<file path="src/rtl/fetch_sequencer.sv">
// Owns the PC and runs one instruction fetch at a time, handing each word to decode over valid/ready.
// A redirect from execute discards any fetch that is in flight or held.
module fetch_sequencer #(
   parameter int                       ADDRESS_WIDTH = 32,
   parameter int                       DATA_WIDTH    = 32,
   parameter logic [ADDRESS_WIDTH-1:0] RESET_PC      = '0,
   parameter int                       PC_INC        = 4
) (
   input  logic                     clk,
   input  logic                     rst,
   input  logic                     branch_valid,
   input  logic [ADDRESS_WIDTH-1:0] branch_PC,
   output logic                     imem_req,
   output logic [ADDRESS_WIDTH-1:0] imem_addr,
   input  logic                     imem_ack,
   input  logic [DATA_WIDTH-1:0]    imem_rdata,
   output logic [DATA_WIDTH-1:0]    instr,
   output logic [ADDRESS_WIDTH-1:0] instr_PC,
   output logic                     instr_valid,
   input  logic                     instr_ready,
   output logic [ADDRESS_WIDTH-1:0] PC
);

   localparam logic [ADDRESS_WIDTH-1:0] PC_STEP = ADDRESS_WIDTH'(PC_INC);

   typedef enum logic {
      S_FETCH = 1'b0,
      S_VALID = 1'b1
   } state_t;

   state_t                     state_q, state_d;
   logic [ADDRESS_WIDTH-1:0]   pc_q, pc_d;
   logic                       pend_q, pend_d;
   logic [ADDRESS_WIDTH-1:0]   pend_target_q, pend_target_d;
   logic [DATA_WIDTH-1:0]      instr_q, instr_d;
   logic [ADDRESS_WIDTH-1:0]   instr_pc_q, instr_pc_d;
   logic [ADDRESS_WIDTH-1:0]   branch_tgt;

   // Targets are word aligned; the low two bits of the redirect are dropped.
   assign branch_tgt = {branch_PC[ADDRESS_WIDTH-1:2], 2'b00};

   always_comb begin
      state_d       = state_q;
      pc_d          = pc_q;
      pend_d        = pend_q;
      pend_target_d = pend_target_q;
      instr_d       = instr_q;
      instr_pc_d    = instr_pc_q;
      imem_req      = 1'b0;
      instr_valid   = 1'b0;
      case (state_q)
         S_FETCH: begin
            imem_req = !rst;
            if (imem_ack) begin
               if (branch_valid) begin
                  pc_d   = branch_tgt;
                  pend_d = 1'b0;
               end else if (pend_q) begin
                  pc_d   = pend_target_q;
                  pend_d = 1'b0;
               end else begin
                  instr_d    = imem_rdata;
                  instr_pc_d = pc_q;
                  pc_d       = pc_q + PC_STEP;
                  state_d    = S_VALID;
               end
            end else if (branch_valid) begin
               // The request cannot be withdrawn, so remember where to go once it completes.
               pend_d        = 1'b1;
               pend_target_d = branch_tgt;
            end
         end
         S_VALID: begin
            instr_valid = 1'b1;
            if (branch_valid) begin
               pc_d    = branch_tgt;
               state_d = S_FETCH;
            end else if (instr_ready) begin
               state_d = S_FETCH;
            end
         end
         default: state_d = S_FETCH;
      endcase
   end

   always_ff @(posedge clk) begin
      if (rst) begin
         state_q       <= S_FETCH;
         pc_q          <= RESET_PC;
         pend_q        <= 1'b0;
         pend_target_q <= '0;
         instr_q       <= '0;
         instr_pc_q    <= '0;
      end else begin
         state_q       <= state_d;
         pc_q          <= pc_d;
         pend_q        <= pend_d;
         pend_target_q <= pend_target_d;
         instr_q       <= instr_d;
         instr_pc_q    <= instr_pc_d;
      end
   end

   assign imem_addr = pc_q;
   assign PC        = pc_q;
   assign instr     = instr_q;
   assign instr_PC  = instr_pc_q;

endmodule
</file>
<file path="config.mk">
export PLATFORM = ihp-sg13g2
export DESIGN_NAME = fetch_sequencer
export DESIGN_NICKNAME = d
export VERILOG_FILES = /design/src/rtl/fetch_sequencer.sv
export SDC_FILE = /design/constraint.sdc
export NUM_CORES = 1
export LEC_CHECK = 0
export ABC_AREA = 0
export BUFFER_PORTS_ARGS = -buffer_cell sg13g2_buf_2
export CAP_MARGIN = 25
export CORE_ASPECT_RATIO = 0.7
export CORE_UTILIZATION = 54
export CTS_CLUSTER_SIZE = 6
export DETAILED_ROUTE_END_ITERATION = 8
export HOLD_SLACK_MARGIN = 0.08
export PLACE_DENSITY = 0.9
export SETUP_SLACK_MARGIN = 0.5
export SYNTH_ARGS = -nofsm -noshare
export SYNTH_HDL_FRONTEND = slang
export SYNTH_SLANG_ARGS = --single-unit
export TNS_END_PERCENT = 20
</file>
<file path="constraint.sdc">
create_clock -name clk -period 1.7 [get_ports clk]
set_clock_uncertainty 0.2 [all_clocks]
set_input_delay 0 -clock clk [delete_from_list [all_inputs] [get_ports clk]]
set_output_delay 0 -clock clk [all_outputs]
set_load 0.1 [all_outputs]
</file>
==> impl_metrics.toml, run 1 <==
[outcome]
outcome = "did not finish"
haltStage = "5_1_grt"
tool.error = "[ERROR DPL-0033] detailed placement checks failed during check placement."

[timing]
endpoint_type = "register input"
crit_endpoint = "PC[27]$_SDFFE_PP0P_/D"

[floorplan]
start_util_pct = 55.8
die_x_um = 213
rows = 32
chipHeight_um = 159
io_pins = 199

[clock_network]
cts_buffers = 49
cts_max_path_buffers = 3
cts.sinks = 124
htree_levels = 5
cts_root_buf = "buf_8"

[logic_synthesis]
synthCells = 798
ys_seq_area_share_pct = 50.9
yosys-top-cells-area = "dfrbpq_1 (51%), nand2_1 (12%), a21oi_1 (9.5%), buf_1 (6.1%), o21ai_1 (3.2%)"
yosys.area.top_type = "dfrbpq_1"
netlist_area_mm2 = 0.0119
synth_top_flop_cell = "dfrbpq_1"
ys_warn_count = 1
synth_top_area_share_pct = 50.9
ys_ff_latch = 124
synth.avg_cell_area_um2 = 15.0
synth.distinct_cells = 31

[global_route]
antenna_found_initial = 0
grt_max_degree = 17

[placed_design]
gp_congestion = 0.509
portBuffers = 190
dp_hpwl_mm = 23.7
synthesized netlist by cell type (12+ instances only):
cell and n:
nand2_1 205, a21oi_1 125, dfrbpq_1 124, buf_1 101, o21ai_1 42, inv_1 24, a221oi_1 20, nand3_1 19
nor2_1 17, a21o_1 16, nand2b_1 16, nand4_1 12, nor3_1 12
repair_timing:
action / in CTS
hold buffers: 131
setup buffers: 26
resized for setup: 30
endpoints found under the hold margin: 120
pin swaps: 20
endpoints found under the setup margin: 128
gates cloned: 0
per-stage QoR:
stage          hold WS (ns)  utilization (%)  instance area [um^2]  instances  setup WS (ns)
2_1_floorplan       -0.0942                -                 13100        926         0.0236
3_3_place_gp        -0.0313             68.3                 14600       1112          0.128
3_5_place_dp        -0.0244             68.3                 14600       1112          0.106
4_1_cts              -0.222             87.2                 18700       1327          0.192
cells by family after synthesis:
logic type                share of synthesized area, %
AOI/OAI and AO/OA                                 17.3
xor gates and xnor gates                          1.22
buffers and inverters                             7.75
DFF                                               50.9
muxes                                            0.760
other                                            0.122
and+or+nand+nor                                   22.0
==> inputs of run 2 (changes only) <==
--- a/config.mk
+++ b/config.mk
@@ -8,13 +8,9 @@
 export ABC_AREA = 0
 export BUFFER_PORTS_ARGS = -buffer_cell sg13g2_buf_2
 export CAP_MARGIN = 25
-export CORE_ASPECT_RATIO = 0.7
-export CORE_UTILIZATION = 54
-export CTS_CLUSTER_SIZE = 6
+export CORE_UTILIZATION = 40
 export DETAILED_ROUTE_END_ITERATION = 8
-export HOLD_SLACK_MARGIN = 0.08
-export PLACE_DENSITY = 0.9
-export SETUP_SLACK_MARGIN = 0.5
+export PLACE_DENSITY_LB_ADDON = 0.15
 export SYNTH_ARGS = -nofsm -noshare
 export SYNTH_HDL_FRONTEND = slang
 export SYNTH_SLANG_ARGS = --single-unit
==> run 2 against run 1 <==
The flow now finishes, with violations (fanout limit). Synthesized cell count did not move. Synthesized area is the same.
==> impl_metrics.toml, run 2 <==
[outcome]
outcome = "finished, violations left"
violations = "fanout limit"

[floorplan]
n_tap_cell = 0
core_mm2 = 0.0293
die_x_um = 208
die_area_mm2 = 0.0432
io_pins = 199
rows = 45
start_util_pct = 40.7
chipHeight_um = 208

[clock_network]
path_clk_slew_ns = 0.02
clkLatencyLatePin_ns = 0.37
cts_tree = "done"
cts_buffers = 49
cts_max_path_buffers = 3
htree_levels = 5
cts_root_buf = "buf_8"
cts.sinks = 124

[final_layout]
drive_gt1_share_pct = 20.8
antenna_cells = 0
largest_reg_flops = 32
final_common_cell = "nand2_1"
fillers = 1473
area_growth_pct = 57.8
fin_cells = 1334
stdcell_area_mm2 = 0.0189
final_util_pct = 64.3
nets = 1398
final_cell_mix = "nand2_1 (205), buf_2 (203), dlygate4sd3_1 (156)"

[logic_synthesis]
yosys-top-cells-area = "dfrbpq_1 (51%), nand2_1 (12%), a21oi_1 (9.5%), buf_1 (6.1%), o21ai_1 (3.2%)"
synth_top_area_share_pct = 50.9
synth_common_cells = "nand2_1 (205), a21oi_1 (125), dfrbpq_1 (124)"
synthCells = 798
yosys.area.top_type = "dfrbpq_1"
netlist_area_mm2 = 0.0119
synth_top_flop_cell = "dfrbpq_1"
ys_warn_count = 1
ys_ff_latch = 124
post-synth-top-count-cell = "nand2_1"
ys_seq_area_share_pct = 50.9
synth.avg_cell_area_um2 = 15.0
synth.distinct_cells = 31

[placed_design]
detailedPlace.worstSlack_ns = 0.130
portBuffers = 190
placed_cells = 1121
dp_hpwl_mm = 23.2
gp_congestion = 0.481
dpl_cell_area_mm2 = 0.0147

[power]
pwr-share-comb_pct = 15.8
p_leak_nw = 805
p_sw_share_pct = 23.3
p_int_mw = 7.45
p_sw_mw = 2.26
p_clk_share_pct = 40.7
power_mw = 9.71
p_per_area_mw_per_mm2 = 515
vdd_drop_max_mv = 11.4
pwr-share-seq_pct = 43.6

[timing]
setup_viol = 0
post-route-period-util_pct = 94.0
drv_fanout = 1
min_period_ns = 1.60
worst_pin_slew_ns = 0.290
max_freq_ghz = 0.626
post-route-worst-setup-slack_ns = 0.103
rsz0062_at_grt = "no"
holdWs_ns = 0.0154
relSlewSlack_pct = 88.4
hold_viol = 0
drv_slew = 0
finalSetupTns_ns = 0

[drt]
dr.pass1.iters = 5
drtIter0Drc = 333
routedWlPerCell_um = 24.8
vias = 7104
drc_errors = 0
via_per_inst = 5.33
wirelength_mm = 33.0
antenna_left = 0

[global_route]
antenna_found_initial = 0
grt_max_degree = 17
grtUsageTotal_pct = 10.1
gr-total-overflow = 0
grt_pass1_vias = 7464
grt_pass1_wl_mm = 50.3

[setup_path]
required_ns = 1.74
worstSetupPathType = "in -> reg"
worstSetupEndpointType = "register"
crit_path_max_fanout = 8
cp.arrival_ns = 1.64
start_kind = "primary input"

[job]
drv_cap = 0

[min_path]
hold_path.class = "in -> reg"
[run 2: cell counts after synthesis]
No cell type changed its count.
[run 2: cells by family (layout without fill, tap and decap cells)]
group / count (synthesis) / after routing / synth area share (%)
multiplexers: 5 / 5 / 0.760
buffers and inverters: 128 / 536 / 7.75
other: 2 / 130 / 0.122
flip-flops: 124 / 124 / 50.9
AND/OR/NAND/NOR: 321 / 321 / 22.0
XOR/XNOR: 10 / 10 / 1.22
AO/OA/AOI/OAI: 208 / 208 / 17.3
[run 2: layout make-up]
type | count | area [um^2] | area share (%)
tie | 130 | 943 | 5.00
clock inverter | 4 | 21.8 | 0.115
clock buffer | 52 | 1530 | 8.09
multi-input combinational | 544 | 4940 | 26.2
inverter | 24 | 131 | 0.693
sequential | 124 | 6100 | 32.3
timing repair buffer | 456 | 5190 | 27.5
[run 2: metal layers]
layer / wire (um) / global-route usage [%]
Metal2: 17100 / 24.3
Metal3: 15200 / 16.8
Metal5: 0 / 0
Metal4: 733 / 0.0617
[run 2: what timing repair did]
action	4_1_cts	5_1_grt
endpoints found under the hold margin	112	0
setup endpoints to repair	0	23
setup buffers	0	1
hold buffers	156	0
resized for setup	0	4
[run 2: final timing paths]
| path | start | to | slack (ns) | depth (start not counted) |
|---|---|---|---|---|
| setup / recovery | branch_valid | pend_target_q[10] | 0.10 | 10 |
| hold / removal | branch_valid | instr_PC[20] | 0.02 | 5 |
| setup reg to reg | PC[5] | PC[26] | 0.12 | 6 |
| hold reg to reg | instr[28] | instr[28] | 0.09 | 2 |
[run 2: power groups by stage]
| stage | Clock [mW] | Sequential (mW) | Combinational (mW) |
|---|---|---|---|
| finish | 3.95 | 4.23 | 1.53 |
| CTS | 3.98 | 4.23 | 1.51 |
| global route | 4.14 | 4.25 | 1.62 |
| global placement | 0 | 4.26 | 1.30 |
| detailed placement | 0 | 4.26 | 1.30 |
| floorplan | 0 | 4.61 | 0.602 |
[run 2: worst max-delay path, cell delays in order]
cell	delay [ns]
buf_2	0.08
buf_1	0.08
dlygate4sd3_1	0.41
nor2b_2	0.16
nor2b_2	0.15
buf_8	0.10
buf_2	0.12
nand2_1	0.07
a21oi_1	0.08
dlygate4sd3_1	0.39
Power figures use the tool's default switching activity.
==> inputs of run 3 (changes only) <==
--- a/config.mk
+++ b/config.mk
@@ -6,10 +6,10 @@
 export NUM_CORES = 1
 export LEC_CHECK = 0
 export ABC_AREA = 0
-export BUFFER_PORTS_ARGS = -buffer_cell sg13g2_buf_2
 export CAP_MARGIN = 25
 export CORE_UTILIZATION = 40
 export DETAILED_ROUTE_END_ITERATION = 8
+export DONT_BUFFER_PORTS = 1
 export PLACE_DENSITY_LB_ADDON = 0.15
 export SYNTH_ARGS = -nofsm -noshare
 export SYNTH_HDL_FRONTEND = slang
==> constraint.sdc (replaced) <==
create_clock -name clk -period 1.9 [get_ports clk]
set_clock_uncertainty 0.2 [all_clocks]
set_input_delay 0 -clock clk [delete_from_list [all_inputs] [get_ports clk]]
set_output_delay 0 -clock clk [all_outputs]
set_load 0.1 [all_outputs]
==> run 3 against run 2 <==
The flow finishes with violations (hold timing, fanout limit). Sequential cell count did not move. Via count down 5.1%. Clock-buffer cell count decreased by 1. Setup slack got worse by 0.069 ns. Design area fell by 3.4%. Sequential share of layout area rose by 1.0 points. Wire length up 0.55%. Combinational power is 21% lower. Largest cell class unchanged.
==> impl_metrics.toml, run 3 (synthesized netlist as in run 2, its figures left out) <==
[min_path]
min_path_cells = 3
hold_path.class = "in -> reg"
worstHoldStart = "branch_valid"
min_to = "PC[25]"

[setup_path]
critPathMaxStageDelay_ns = 0.69
crit_path_max_fanout = 6
cp.arrival_ns = 1.90
ff2ff_setup_slack_ns = 0.03
path_cells = "buf_1 -> nand2_1 -> dlygate4sd3_1 -> a21oi_1"
worstSetupEndpointType = "register"
rr_startpoint = "PC[8]"
startpoint = "PC[8]"
worstSetupPathType = "reg -> reg"
reg2regPathDepth = 4
required_ns = 1.94
slowest_stage = "buf_1"
r2r_end = "instr_PC[8]"
start_kind = "register"

[power]
p_leak_nw = 851
p_per_area_mw_per_mm2 = 475
vdd_drop_max_mv = 32.5

[clock_network]
cts_root_buf = "buf_8"
htree_levels = 5
clkLatencyLatePin_ns = 0.37
path_clk_slew_ns = 0.02
cts_max_path_buffers = 3
post-cts-setup-buffer-count = 0
cts_tree = "done"
cts_buffers = 49
cts.sinks = 124

[final_layout]
drive_gt1_share_pct = 8.38
final_common_cell = "dlygate4sd3_1"
stdcell_area_mm2 = 0.0182
final_cell_mix = "dlygate4sd3_1 (209), nand2_1 (204), a21oi_1 (125)"
antenna_cells = 0
nets = 1259
largest_reg_flops = 32
area_growth_pct = 52.5
final_util_pct = 62.1
fillers = 1455

[floorplan]
die_area_mm2 = 0.0432
chipHeight_um = 208
n_tap_cell = 0
core_mm2 = 0.0293
die_x_um = 208
start_util_pct = 40.7
io_pins = 199
rows = 45

[drt]
routedWlPerCell_um = 27.8
dr.pass1.iters = 5
wirelength_mm = 33.2
drtIter0Drc = 286
drc_errors = 0
dr_wl_metal4_um = 938
wl_metal3_mm = 15.5
via_per_inst = 5.65
vias = 6743
antenna_left = 0
wl_metal2_mm = 16.8

[global_route]
grt_max_degree = 113
grt_pass1_vias = 6750
antenna_found_initial = 0
grtUsageTotal_pct = 9.55
gr-total-overflow = 0
grt_pass1_wl_mm = 47.3

[timing]
post-route-period-util_pct = 98.2
drv_slew = 0
rsz0062_at_grt = "yes"
relSlewSlack_pct = 64.8
holdWs_ns = -0.337
drv_fanout = 3
min_period_ns = 1.87
post-route-worst-setup-slack_ns = 0.0341
setup_viol = 0
worst_pin_slew_ns = 0.882
hold_viol = 37
max_freq_ghz = 0.536

[placed_design]
detailedPlace.worstSlack_ns = 0.234
dpl_cell_area_mm2 = 0.0131
portBuffers = 0
dp_hpwl_mm = 22.0
gp_congestion = 0.481

[outcome]
violations = "hold timing, fanout limit"
outcome = "finished, violations left"

[job]
drv_cap = 0
## run 3: what timing repair did
item | in CTS | in global routing
hold buffers | 163 | 49
setup endpoints to repair | 0 | 51
endpoints found under the hold margin | 124 | 112
gates resized for setup | 0 | 14
## run 3: worst max-delay path by stage
stage | end | slack, ns | depth (start not counted)
final | instr_PC[8] | 0.03 | 4
after global routing | instr_PC[17] | -0.03 | 8
after CTS | instr[28] | 0.02 | 8
after detailed placement | PC[27] | 0.23 | 5
after global placement | PC[5] | 0.20 | 5
after floorplan | PC[20] | 0.01 | 6
## run 3: metal layers
metal | track usage, % | share of wire (%) | up-vias
Metal2 | 22.6 | 51 | 3176
Metal5 | 0 | 0.0060 | -
Metal3 | 16.1 | 47 | 150
Metal4 | 0.134 | 2.8 | 2
Metal1 | - | - | 3415
## run 3: critical path, delay by kind of cell (launching register included)
family	cells	cell delay [ns]
AOI/OAI and AO/OA	1	0.06
and+or+nand+nor	1	0.14
DFF	1	0.23
buffers and inverters	2	1.12
## run 3: report_power, final
| group | switching, mW | internal (mW) |
|---|---|---|
| logic | 0.761 | 0.445 |
| registers | 0.223 | 3.70 |
| clock network | 1.01 | 2.51 |
## run 3: through the flow
stage          setup TNS (ns)  cells  total power [mW]
4_1_cts                     0   1144              8.56
3_5_place_dp                0    926              4.81
2_1_floorplan               0    926              4.66
5_1_grt               -0.0977   1194              8.91
3_3_place_gp                0    920              4.78
6_report                    0   1194              8.65
## run 3: cell type report
type                       instances  area [um^2]  share of cell area (%)
inverter                          24          131                   0.717
timing repair buffer             317         4560                    25.0
clock buffer                      51         1520                    8.34
clock inverter                     4         21.8                   0.120
tie                              130          943                    5.18
multi-input combinational        544         4960                    27.2
sequential                       124         6080                    33.4
